==> src/rtl/risc_id_stage.sv <==
// risc_id_stage
// Pipelined RiSC-16 instruction decode stage. Decodes the 16-bit instruction,
// resolves both source operands through EX > MEM > WB forwarding, detects
// load-use hazards against the instruction held in ID/EX, and registers the
// decoded result into the ID/EX pipeline register.
//
// Ports:
//   clk, rst            clock (rising edge), synchronous active-high reset
//   in_valid/in_ready   fetch handshake; in_ready is combinational
//   instr, pc           instruction word and its PC
//   src1_addr/src2_addr register-file read addresses (combinational)
//   src1/src2           register-file read data
//   fwd_{ex,mem,wb}_*   forwarding sources (enable, destination, value)
//   ex_stall            EX cannot accept; ID/EX holds
//   flush               squash the instruction currently in ID
//   out_*               ID/EX register contents presented to EX
module risc_id_stage #(
    parameter int WORD_LEN     = 16,
    parameter int REG_ADDR_LEN = 3,
    parameter int PC_LEN       = 16
) (
    input  logic                    clk,
    input  logic                    rst,
    input  logic                    in_valid,
    output logic                    in_ready,
    input  logic [15:0]             instr,
    input  logic [PC_LEN-1:0]       pc,
    output logic [REG_ADDR_LEN-1:0] src1_addr,
    output logic [REG_ADDR_LEN-1:0] src2_addr,
    input  logic [WORD_LEN-1:0]     src1,
    input  logic [WORD_LEN-1:0]     src2,
    input  logic                    fwd_ex_en,
    input  logic                    fwd_mem_en,
    input  logic                    fwd_wb_en,
    input  logic [REG_ADDR_LEN-1:0] fwd_ex_addr,
    input  logic [REG_ADDR_LEN-1:0] fwd_mem_addr,
    input  logic [REG_ADDR_LEN-1:0] fwd_wb_addr,
    input  logic [WORD_LEN-1:0]     fwd_ex_data,
    input  logic [WORD_LEN-1:0]     fwd_mem_data,
    input  logic [WORD_LEN-1:0]     fwd_wb_data,
    input  logic                    ex_stall,
    input  logic                    flush,
    output logic                    out_valid,
    output logic [2:0]              out_op,
    output logic [REG_ADDR_LEN-1:0] out_tgt,
    output logic                    out_wr_en,
    output logic [WORD_LEN-1:0]     outa,
    output logic [WORD_LEN-1:0]     outb,
    output logic [WORD_LEN-1:0]     out_stdata,
    output logic [PC_LEN-1:0]       out_pc
);

    localparam logic [2:0] OP_ADD  = 3'b000;
    localparam logic [2:0] OP_ADDI = 3'b001;
    localparam logic [2:0] OP_NAND = 3'b010;
    localparam logic [2:0] OP_LUI  = 3'b011;
    localparam logic [2:0] OP_SW   = 3'b100;
    localparam logic [2:0] OP_LW   = 3'b101;
    localparam logic [2:0] OP_BEQ  = 3'b110;
    localparam logic [2:0] OP_JALR = 3'b111;

    localparam logic [REG_ADDR_LEN-1:0] REG_ZERO = {REG_ADDR_LEN{1'b0}};

    logic [2:0]              op_s;
    logic [REG_ADDR_LEN-1:0] rega_s, regb_s, regc_s;
    logic [WORD_LEN-1:0]     sig_imm_s, lui_imm_s;
    logic [WORD_LEN-1:0]     r1_s, r2_s;
    logic [WORD_LEN-1:0]     outa_s, outb_s, stdata_s;
    logic                    wr_en_s;
    logic                    hazard_s;
    logic                    uses_c_s;

    logic                    out_valid_r;
    logic [2:0]              out_op_r;
    logic [REG_ADDR_LEN-1:0] out_tgt_r;
    logic                    out_wr_en_r;
    logic [WORD_LEN-1:0]     outa_r, outb_r, out_stdata_r;
    logic [PC_LEN-1:0]       out_pc_r;

    // Forwarding resolution: r0 is hard zero, then youngest producer wins.
    function automatic logic [WORD_LEN-1:0] resolve(
        input logic [REG_ADDR_LEN-1:0] addr,
        input logic [WORD_LEN-1:0]     rf_data
    );
        logic [WORD_LEN-1:0] val;
        if (addr == REG_ZERO) begin
            val = {WORD_LEN{1'b0}};
        end else if (fwd_ex_en && (fwd_ex_addr == addr)) begin
            val = fwd_ex_data;
        end else if (fwd_mem_en && (fwd_mem_addr == addr)) begin
            val = fwd_mem_data;
        end else if (fwd_wb_en && (fwd_wb_addr == addr)) begin
            val = fwd_wb_data;
        end else begin
            val = rf_data;
        end
        return val;
    endfunction

    assign op_s      = instr[15:13];
    assign rega_s    = instr[10 +: REG_ADDR_LEN];
    assign regb_s    = instr[7 +: REG_ADDR_LEN];
    assign regc_s    = instr[0 +: REG_ADDR_LEN];
    assign sig_imm_s = {{(WORD_LEN-7){instr[6]}}, instr[6:0]};
    assign lui_imm_s = {instr[9:0], {(WORD_LEN-10){1'b0}}};
    assign uses_c_s  = (op_s == OP_ADD) || (op_s == OP_NAND);

    assign src1_addr = regb_s;
    assign src2_addr = uses_c_s ? regc_s : rega_s;

    // Operand resolution and decode of the EX-facing fields.
    always_comb begin
        r1_s     = resolve(src1_addr, src1);
        r2_s     = resolve(src2_addr, src2);
        outa_s   = (op_s == OP_LUI) ? lui_imm_s : r1_s;
        outb_s   = {WORD_LEN{1'b0}};
        wr_en_s  = 1'b0;
        stdata_s = (src2_addr == rega_s) ? r2_s : {WORD_LEN{1'b0}};
        case (op_s)
            OP_ADD, OP_NAND: begin
                outb_s  = r2_s;
                wr_en_s = 1'b1;
            end
            OP_BEQ: begin
                outb_s  = r2_s;
                wr_en_s = 1'b0;
            end
            OP_ADDI, OP_LW: begin
                outb_s  = sig_imm_s;
                wr_en_s = 1'b1;
            end
            OP_SW: begin
                outb_s  = sig_imm_s;
                wr_en_s = 1'b0;
            end
            OP_LUI, OP_JALR: begin
                outb_s  = {WORD_LEN{1'b0}};
                wr_en_s = 1'b1;
            end
            default: begin
                outb_s  = {WORD_LEN{1'b0}};
                wr_en_s = 1'b0;
            end
        endcase
        if (rega_s == REG_ZERO) begin
            wr_en_s = 1'b0;
        end else begin
            wr_en_s = wr_en_s;
        end
    end

    // Load-use hazard: the LW in ID/EX cannot forward its data until MEM.
    always_comb begin
        hazard_s = 1'b0;
        if (out_valid_r && (out_op_r == OP_LW) && (out_tgt_r != REG_ZERO) && in_valid) begin
            if ((op_s != OP_LUI) && (out_tgt_r == regb_s)) begin
                hazard_s = 1'b1;
            end else if (uses_c_s && (out_tgt_r == regc_s)) begin
                hazard_s = 1'b1;
            end else if (((op_s == OP_SW) || (op_s == OP_BEQ)) && (out_tgt_r == rega_s)) begin
                hazard_s = 1'b1;
            end else begin
                hazard_s = 1'b0;
            end
        end else begin
            hazard_s = 1'b0;
        end
    end

    assign in_ready = !ex_stall && !hazard_s && !flush;

    // ID/EX pipeline register: reset > stall hold > flush > bubble > load.
    always_ff @(posedge clk) begin
        if (rst) begin
            out_valid_r  <= 1'b0;
            out_op_r     <= 3'b000;
            out_tgt_r    <= REG_ZERO;
            out_wr_en_r  <= 1'b0;
            outa_r       <= {WORD_LEN{1'b0}};
            outb_r       <= {WORD_LEN{1'b0}};
            out_stdata_r <= {WORD_LEN{1'b0}};
            out_pc_r     <= {PC_LEN{1'b0}};
        end else if (ex_stall) begin
            out_valid_r  <= out_valid_r;
            out_wr_en_r  <= out_wr_en_r;
        end else if (flush || hazard_s || !in_valid) begin
            out_valid_r  <= 1'b0;
            out_wr_en_r  <= 1'b0;
        end else begin
            out_valid_r  <= 1'b1;
            out_op_r     <= op_s;
            out_tgt_r    <= rega_s;
            out_wr_en_r  <= wr_en_s;
            outa_r       <= outa_s;
            outb_r       <= outb_s;
            out_stdata_r <= stdata_s;
            out_pc_r     <= pc;
        end
    end

    assign out_valid  = out_valid_r;
    assign out_op     = out_op_r;
    assign out_tgt    = out_tgt_r;
    assign out_wr_en  = out_wr_en_r;
    assign outa       = outa_r;
    assign outb       = outb_r;
    assign out_stdata = out_stdata_r;
    assign out_pc     = out_pc_r;

endmodule

==> config.mk <==
export PLATFORM = asap7
export DESIGN_NAME = risc_id_stage
export DESIGN_NICKNAME = d
export VERILOG_FILES = /design/src/rtl/risc_id_stage.sv
export SDC_FILE = /design/constraint.sdc
export NUM_CORES = 1
export LEC_CHECK = 0
export ABC_CLOCK_PERIOD_IN_PS = 500
export BUFFER_PORTS_ARGS = -buffer_cell BUFx2_ASAP7_75t_R
export CORE_MARGIN = 1.5
export CORE_UTILIZATION = 52
export CORNER = TC
export DETAILED_ROUTE_END_ITERATION = 8
export PLACE_DENSITY = 0.8
export SYNTH_ARGS = -nofsm -noshare
export SYNTH_HDL_FRONTEND = slang
export SYNTH_SLANG_ARGS = --single-unit
==> constraint.sdc <==
# times in ps, capacitances in fF
create_clock -name clk -period 500 [get_ports clk]
set_input_delay 75 -clock clk [delete_from_list [all_inputs] [get_ports clk]]
set_output_delay 75 -clock clk [all_outputs]
set_load 10 [all_outputs]
==> impl_results.md, run 1 <==
- Crit path time final: 413.2 ps
- Outcome: finished, final reports clean
- Crit-path slowest cell: DFFHQNx1
- Cell Area, Synth: 76.11 um^2
- FP Rows: 44
- Max Buffers Root-to-Sink: 2
- Clock Skews: 4.104 ps
- Final setup fails: 0
- Worst hold slack: 38.54 ps
- Die area: 227.9 um^2
- Cells after synthesis: 625
- Yosys top cell by area: DFFHQNx1
- Critical setup path kind: flop to flop
- Placer congestion estimate: 0.5951
- Worst Path Max Fanout: 104
- Max-cap viol count: 0
- Clk pin slew, worst setup/hold paths: 26 ps
- Worst-Skew Late Latency: 65 ps
- Number of fill cells: 776
- Worst Tran Pin Value: 203.0 ps
- Achievable frequency: 2420 MHz
- Vias: 6897
- Synth top area share: 27.59%
- RSZ-0062 raised after global routing: no
- Syn Area/Cell: 0.1218 um^2
- Pleak: 81.79 nW
- Synthesized net count: 754
- Fin Setup TNS: 0 ps
- Commonest non-fill, non-tap cell in the layout: BUFx2
- Dpl cell area: 89.40 um^2
- Die W: 15.10 um
- Final antenna diode count: 0
- Area grow syn2layout: 20.73%
- Final Slew Violations: 0
- Avg Vias per Cell: 7.829
- Sequential element share of the synthesized area: 27.59%
- Detail Placement HPWL: 1.806 mm
- Worst Hold Class: input pin to flop
- Drt drc: 0
- Final ANT Viol Nets: 0
- Num ports: 208
- Post-DR wirelength/cell: 2.661 um
- Starting density of the core: 53.20%
- Maximum VDD drop: 0.002076 V
- CTS resizes: 0
- Worst EP arrival: 474 ps
- Fin worst setup slack: 86.77 ps
- Num Clock Sinks: 72
- Layout cell share with drive strength beyond 1: 54.85%
- Cts bufs inserted: 9
- I/O Buffers: 207
- WL M2: 745 um
- Vias in the first global route: 6570
- Placed cell count: 865
- Max stage delay on crit path: 80 ps
- Die height: 15.10 um
- Routed WL: 2.344 mm
- Setup WS pre-CTS: 66.05 ps
- Commonest non-fill, non-tap cells in the layout: BUFx2 (207), INVx1 (88), DFFHQNx1 (72)
- Largest net degree at the start of global routing: 105
- Synth Register Bits: 72
- Synth Warn #: 1
- Worst Path Required: 561 ps
- H-tree Lvls: 3
- Drt pass-1 iters: 4
- CTS tree: built
- M4 WL post-DR: 361 um
- Final Cell Area: 91.88 um^2
- GRT overflow: 0
- Clock tree root buffer cell: BUFx4
- Total GRT Usage: 12.26%
- Synth top area cells: DFFHQNx1 (28%), OA211x2 (9.5%), AO21x1 (6.0%)
- Period utilization: 82.65%
- Count of cell types in the netlist: 36
- Pwr/cell area: 5760 nW/um^2
- Crit-path cells: XOR2x2, OA211x2, AO221x1, AO21x2, BUFx6f, AND2x2, AO32x1
- Nature of the critical path endpoint: flop
- Nets: 917
- M3 WL: 1.067 mm
- Post-CTS Setup Repair Bufs: 0
- Fin. Hold Viols: 0
- Relative slew slack: 36.55%
- Hold-fix buffers, CTS: 0
- CORE AREA: 143.1 um^2
- Non-Filler Instances: 881
- Worst setup SP type: flop
- First-pass GRT wire length: 3.511 mm
- Drt first-iter violations: 262
==> registers in the layout, summed over array words and instances (netlist names) <==
signal,flops
out_op,3
outb,16
out_valid,1
out_pc,16
out_tgt,3
out_stdata,16
out_wr_en,1
outa,16
==> worst max-delay path: cells and delay by family (launching register included) <==
kind / cells / cell delay [ps]
compound gates: 4 / 144
flops: 1 / 80
xor+xnor: 1 / 40
buf+inv: 1 / 45
simple gates: 1 / 60
==> cells in the mapped netlist <==
library cell  instances
INVx1                88
DFFHQNx1             72
OA211x2              62
AO21x1               52
BUFx2                50
NAND2x1              50
AND2x2               44
XOR2x2               25
AO32x1               23
AND4x1               19
OR3x1                17
AND3x1               16
OA21x2               16
OA221x2              16
OR2x2                14
AO222x2              10
OA31x2                7
XNOR2x2               7
AOI21x1               6
BUFx3                 5
BUFx6f                4
AO221x1               3
NOR3x1                3
AOI211x1              2
NOR2x1                2
OR5x1                 2
AND5x1                1
AO211x2               1
BUFx12f               1
NAND2x2               1
NAND3x1               1
NOR2x2                1
NOR3x2                1
OAI22x1               1
OR3x2                 1
OR4x1                 1
==> final cells by class <==
class,count,area (um^2),area share [%]
clock buffers,13,2.202,2.396
clock inverters,3,0.2770,0.3015
inverters,88,3.849,4.189
multi-input cells,405,46.35,50.44
flip-flops and latches,72,21.00,22.85
well taps,88,2.566,2.793
repair buffers,212,15.64,17.03
==> layer usage <==
metal | track usage [%] | up-vias | share of wire (%)
M4 | 4.951 | 153 | 15
M1 | - | 2529 | -
M5 | 5.864 | 0 | 7.3
M2 | 25.40 | 3526 | 32
M3 | 23.75 | 689 | 46
M6 | 0 | 0 | 0
M7 | 0 | - | 0
==> logic make-up after synthesis <==
family                 Yosys count  share of synthesized area, %
flip-flops                      72                         27.59
buffers and inverters          148                         11.53
XOR/XNOR                        32                         6.743
AND/OR/NAND/NOR                174                         21.32
AO/OA/AOI/OAI                  199                         32.82
==> where the power goes <==
group / switching, W / internal [W] / total [W]
sequential: 0.00000587 / 0.000181 / 0.000187
combinational: 0.000102 / 0.0000798 / 0.000182
clock: 0.0000688 / 0.0000920 / 0.000161
total: 0.000177 / 0.000353 / 0.000529
==> through the flow <==
| stage | utilization, % | total power [W] |
|---|---|---|
| after floorplan | - | 0.0003349 |
| after global placement | 62.49 | 0.0003722 |
| after detailed placement | 62.49 | 0.0003739 |
| after CTS | 64.23 | 0.0005288 |
| after global routing | 64.23 | 0.0005407 |
| final | 64.23 | 0.0005293 |
==> path summary, 6_finish.rpt <==
check | startpoint | to | slack (ps) | cells past startpoint
hold / removal | pc[3] | out_pc[3] | 39 | 2
setup reg to reg | out_tgt[2] | out_stdata[2] | 87 | 7
hold reg to reg | out_stdata[4] | out_stdata[4] | 64 | 2
setup / recovery | out_tgt[2] | out_stdata[2] | 87 | 7
No activity file was read; power rests on OpenSTA's default activity.
==> run 2, diff against run 1 <==
--- a/config.mk
+++ b/config.mk
@@ -5,7 +5,7 @@
 export SDC_FILE = /design/constraint.sdc
 export NUM_CORES = 1
 export LEC_CHECK = 0
-export ABC_CLOCK_PERIOD_IN_PS = 500
+export ABC_CLOCK_PERIOD_IN_PS = 385
 export BUFFER_PORTS_ARGS = -buffer_cell BUFx2_ASAP7_75t_R
 export CORE_MARGIN = 1.5
 export CORE_UTILIZATION = 52
==> constraint.sdc (replaced) <==
# times in ps, capacitances in fF
create_clock -name clk -period 385 [get_ports clk]
set_input_delay 57.75 -clock clk [delete_from_list [all_inputs] [get_ports clk]]
set_output_delay 57.75 -clock clk [all_outputs]
set_load 10 [all_outputs]
==> run 2 against run 1 <==
Effect of this change:
- first-iteration DRC count down 26%
- clock skew up 0.56 ps
- sequential power up 29%
- cell count up 1.5%
- combinational power up 31%
- register-to-register slack worse by 63 ps
- wire length down 0.38%
==> impl_results.md, run 2 (same netlist as run 1, synthesis figures left out) <==
- Outcome: finished, final reports clean
- Dpl cell area: 90.60 um^2 (+1.3%)
- Vias: 6991 (+1.4%)
- Share of power burned in registers: 35.8% (+0.5 points)
- Clock Power Share: 29.0% (-1.4 points)
- Worst EP arrival: 316 ps (-158 ps)
- Placer congestion estimate: 0.5893 (-0.97%)
- Max-cap viol count: 0 (unchanged)
- Achievable frequency: 2677 MHz
- Nature of the critical path endpoint: primary output
- Routed WL: 2.335 mm (-0.38%)
- I/O Buffers: 207 (unchanged)
- Total GRT Usage: 12.14% (-0.12 points)
- Final antenna diode count: 0 (unchanged)
- First-pass GRT wire length: 3.487 mm (-0.68%)
- Period utilization: 97.03%
- Clock Skews: 4.668 ps (+0.5642 ps)
- Drt pass-1 iters: 4 (unchanged)
- Commonest non-fill, non-tap cell in the layout: BUFx2
- Num ports: 208 (unchanged)
- Detail Placement HPWL: 1.816 mm (+0.57%)
- Hold depth: 2 (unchanged)
- Clock tree root buffer cell: BUFx4
- Hold-fix buffers, CTS: 0 (unchanged)
- RSZ-0062 raised after global routing: no
- Post-DR wirelength/cell: 2.612 um (-1.8%)
- Vias in the first global route: 6500 (-1.1%)
- Die height: 15.10 um (unchanged)
- Fin Setup TNS: 0 ps (unchanged)
- Worst Hold Class: input pin to flop
- Worst-Skew Late Latency: 66 ps (about the same)
- Reg2reg path depth: 7 (unchanged)
- Area grow syn2layout: 22.39%
- Die W: 15.10 um (unchanged)
- Int Pwr: 0.0004422 W (+25%)
- Nets: 930 (+1.4%)
- FP Rows: 44 (unchanged)
- Pleak: 83.59 nW (+2.2%)
- Worst Path Max Fanout: 6 (-94%)
- Die area: 227.9 um^2 (unchanged)
- Maximum VDD drop: 0.002892 V (+39%)
- Avg Vias per Cell: 7.820 (-0.11%)
- Final ANT Viol Nets: 0 (unchanged)
- Fin. Hold Viols: 0 (unchanged)
- Number of fill cells: 767 (-1.2%)
- R2R Path Start: out_tgt[2]
- Clk pin slew, worst setup/hold paths: 28 ps (+2 ps)
- Critical setup path kind: flop to primary output
- Crit path time final: 373.6 ps
- Final Slew Violations: 0 (unchanged)
- CTS tree: built
- Largest net degree at the start of global routing: 74 (-30%)
- Final setup fails: 0 (unchanged)
- Cts bufs inserted: 9 (unchanged)
- H-tree Lvls: 3 (unchanged)
- Max Buffers Root-to-Sink: 2 (unchanged)
- Crit path from: out_tgt[2]
- Combinational power share: 35.3% (+0.9 points)
- Power, Total: 0.0006778 W (+28%)
- Worst Path Required: 327 ps (-233 ps)
- Hold Crit Start: pc[0]
- Num Clock Sinks: 72 (unchanged)
- GRT overflow: 0 (unchanged)
- Worst setup SP type: flop
- Final Cell Area: 93.15 um^2 (+1.4%)
- Drt drc: 0 (unchanged)
- Net Sw Power: 0.0002354 W (+33%)
- Drt first-iter violations: 193 (-26%)
- Layout cell share with drive strength beyond 1: 55.83% (+0.98 points)
- Pwr/cell area: 7276 nW/um^2 (+26%)
- Worst Tran Pin Value: 138.0 ps (-65.00 ps)
- CORE AREA: 143.1 um^2 (unchanged)
- Starting density of the core: 53.20% (unchanged)
- Relative slew slack: 56.86% (+20 points)
- Switching Share: 34.74% (+1.4 points)
- Commonest non-fill, non-tap cells in the layout: BUFx2 (206), INVx1 (88), DFFHQNx1 (70)
## run 2: cell types whose count changed in the layout (fill, tap and decap cells not counted), moves of 2 or more
cell,change
BUFx10,-2
BUFx3,+13
DFFHQNx1,-2
DFFHQNx2,+2
## run 2: worst max-delay path: stages, from the launching register on
cell and delay, ps:
DFFHQNx2 80, XOR2x2 36, OA211x2 36, AO221x1 39, AOI211x1 22, BUFx3 35
## run 2: final timing paths
kind	slack (ps)	endpoint
max	11	in_ready
max reg2reg	23	out_stdata[1]
min reg2reg	63	out_stdata[3]
min	20	out_pc[0]
## run 2: layer usage
layer	vias to the layer above	global-route usage, %	wire length, um
M2	3581	25.85	757
M4	150	4.761	356
M1	2555	-	-
M3	703	22.95	1039
M6	0	0	2
M5	2	5.936	179
M7	-	0	0
## run 2: timing repair
item	4_1_cts	5_1_grt
setup endpoints to repair	0	1
setup buffers	0	0
gates resized for setup	0	3
## run 2: power groups by stage
stage | clock, W | sequential, W | combinational [W]
finish | 0.000196 | 0.000242 | 0.000239
floorplan | 0 | 0.000250 | 0.000185
global route | 0.000204 | 0.000243 | 0.000246
CTS | 0.000197 | 0.000242 | 0.000238
detailed placement | 0 | 0.000252 | 0.000237
global placement | 0 | 0.000252 | 0.000235
## run 2: through the flow
step	util, %	hold slack, ps	cells	worst slack (ps)
global route	65.11	16.01	894	2.061
CTS	65.08	18.95	894	0.6552
global placement	63.33	63.93	878	19.11
floorplan	-	66.48	625	12.96
detailed placement	63.33	64.10	878	17.46
finish	65.11	20.30	894	11.45
## run 2: area by class of cell
class,count,area [um^2],share of cell area (%)
multi-input combinational,405,46.35,49.76
timing repair buffer,225,16.85,18.09
sequential,72,21.02,22.57
inverter,88,3.849,4.132
clock inverter,5,0.7144,0.7669
clock buffer,11,1.793,1.925
tap,88,2.566,2.755
==> run 3, diff against run 2 <==
--- a/config.mk
+++ b/config.mk
@@ -7,6 +7,7 @@
 export LEC_CHECK = 0
 export ABC_CLOCK_PERIOD_IN_PS = 385
 export BUFFER_PORTS_ARGS = -buffer_cell BUFx2_ASAP7_75t_R
+export CORE_ASPECT_RATIO = 1.4
 export CORE_MARGIN = 1.5
 export CORE_UTILIZATION = 52
 export CORNER = TC
==> run 3 against run 2 <==
Effect of this change:
- power down 7.2%
- largest power group unchanged
- worst hold slack improved by 5.7 ps
- first-iteration DRC count is 26% lower
- critical path depth stayed put
- wire length down 0.13%
- register-to-register slack got worse by 2 ps
- critical path type unchanged
- maximum frequency down 0.70%
- die area rose by 0.46%
- cell count is 2.0% higher
- largest cell class unchanged
- utilization fell by 0.30 points
- via count shrank 0.69%
==> impl_results.md, run 3 (same netlist as run 1, synthesis figures left out) <==
- Outcome: finished, final reports clean
- Drt drc: 0 (unchanged)
- CORE AREA: 143.3 um^2 (+0.16%)
- Final Slew Violations: 0 (unchanged)
- Nature of the critical path endpoint: primary output
- Cts bufs inserted: 9 (unchanged)
- Largest net degree at the start of global routing: 74 (unchanged)
- Worst-Skew Late Latency: 62 ps (-4 ps)
- Critical setup path kind: flop to primary output
- Final ANT Viol Nets: 0 (unchanged)
- Post-DR wirelength/cell: 2.557 um (-2.1%)
- Area grow syn2layout: 22.03%
- Vias: 6943 (-0.69%)
- Pleak: 82.60 nW (-1.2%)
- Starting density of the core: 53.11% (-0.087 points)
- Achievable frequency: 2658 MHz (-0.70%)
- Worst setup SP type: flop
- Num Clock Sinks: 72 (unchanged)
- Num ports: 208 (unchanged)
- Die W: 13.22 um (-12%)
- RSZ-0062 raised after global routing: no
- Relative slew slack: 64.80% (+7.9 points)
- I/O Buffers: 207 (unchanged)
- Worst Hold Class: input pin to flop
- Clock Skews: 3.078 ps (-1.591 ps)
- GRT overflow: 0 (unchanged)
- Worst Path Required: 327 ps (about the same)
- Setup WS pre-CTS: 13.39 ps (-4.069 ps)
- Maximum VDD drop: 0.003468 V (+20%)
- Detail Placement HPWL: 1.920 mm (+5.7%)
- Crit-path slowest cell: DFFHQNx2
- Period utilization: 97.71% (+0.68 points)
- CTS tree: built
- Drt first-iter violations: 142 (-26%)
- Max Buffers Root-to-Sink: 2 (unchanged)
- Clock tree root buffer cell: BUFx4
- Fin worst setup slack: 8.829 ps (-2.619 ps)
- Fin. Hold Viols: 0 (unchanged)
- Dpl cell area: 91.24 um^2 (+0.71%)
- Crit-path cells: XOR2x2, OA211x2, AO221x1, AOI211x1, BUFx3
- Final Cell Area: 92.87 um^2 (-0.30%)
- Worst Tran Pin Value: 112.7 ps (-25.39 ps)
- Worst hold slack: 25.98 ps (+5.679 ps)
- Die height: 17.31 um (+15%)
- Clk pin slew, worst setup/hold paths: 22 ps (-6 ps)
- Drt pass-1 iters: 4 (unchanged)
- H-tree Lvls: 3 (unchanged)
- Max-cap viol count: 0 (unchanged)
- Vias in the first global route: 6435 (-1.0%)
- Crit path buffers/inverters: 1 (unchanged)
- Hold-fix buffers, CTS: 0 (unchanged)
- FP Rows: 52 (+18%)
- First-pass GRT wire length: 3.498 mm (+0.32%)
- Avg Vias per Cell: 7.613 (-2.6%)
- Placer congestion estimate: 0.5997 (+1.8%)
- Die area: 229.0 um^2 (+0.46%)
- Layout cell share with drive strength beyond 1: 55.82% (about the same)
- Worst path top cell family by delay: compound AO/OA/AOI/OAI gates
- Final antenna diode count: 0 (unchanged)
- Final setup fails: 0 (unchanged)
- Nets: 932 (+0.22%)
- Post-CTS Setup Repair Bufs: 0 (unchanged)
- Crit path time final: 376.2 ps (+2.619 ps)
- Worst Path Max Fanout: 6 (unchanged)
- Number of fill cells: 802 (+4.6%)
- Routed WL: 2.332 mm (-0.13%)
- Total GRT Usage: 11.81% (-0.33 points)
- Commonest non-fill, non-tap cells in the layout: BUFx2 (209), INVx1 (88), DFFHQNx1 (71)
- Max stage delay on crit path: 79 ps (about the same)
- CTS resizes: 0 (unchanged)
- Worst EP arrival: 318 ps (+3 ps)
- Pwr/cell area: 6769 nW/um^2 (-7.0%)
- Fin Setup TNS: 0 ps (unchanged)
- Commonest non-fill, non-tap cell in the layout: BUFx2
run 3: cell type report:
cell class	instances	area, um^2	share of cell area, %
clock buffers	14	1.458	1.570
clock inverters	2	0.1458	0.1570
inverters	88	3.849	4.144
multi-input cells	405	46.35	49.91
flip-flops and latches	72	21.01	22.62
well taps	104	3.033	3.265
repair buffers	227	17.03	18.34
run 3: worst paths after layout:
check	startpoint	endpoint	slack (ps)	cells after the start
max	out_tgt[2]	in_ready	9	5
min	pc[8]	out_pc[8]	26	2
max reg2reg	out_tgt[2]	outa[11]	21	7
min reg2reg	out_stdata[3]	out_stdata[3]	64	2
run 3: per-stage QoR:
stage	std cells	util, %	power [W]
2_1_floorplan	625	-	0.0004349
3_3_place_gp	896	63.68	0.0004870
3_5_place_dp	896	63.68	0.0004894
4_1_cts	912	64.79	0.0006273
5_1_grt	912	64.81	0.0006422
6_report	912	64.81	0.0006286
run 3: layer usage:
metal | vias up | GRT usage [%] | share of wire (%) | wire (um)
M6 | 0 | 0 | 0 | 0
M4 | 129 | 4.083 | 15 | 347
M3 | 700 | 24.57 | 48 | 1117
M5 | 0 | 4.090 | 5.4 | 126
M7 | - | 0 | 0 | 0
M2 | 3555 | 24.63 | 32 | 741
M1 | 2559 | - | - | -
run 3: power by group:
part | internal (W) | switching [W] | total (W) | leakage [nW]
combinational | 0.000106 | 0.000134 | 0.000240 | 64.7
sequential | 0.000235 | 0.00000742 | 0.000242 | 16.0
clock | 0.0000672 | 0.0000788 | 0.000146 | 1.88
total | 0.000409 | 0.000220 | 0.000629 | 82.6
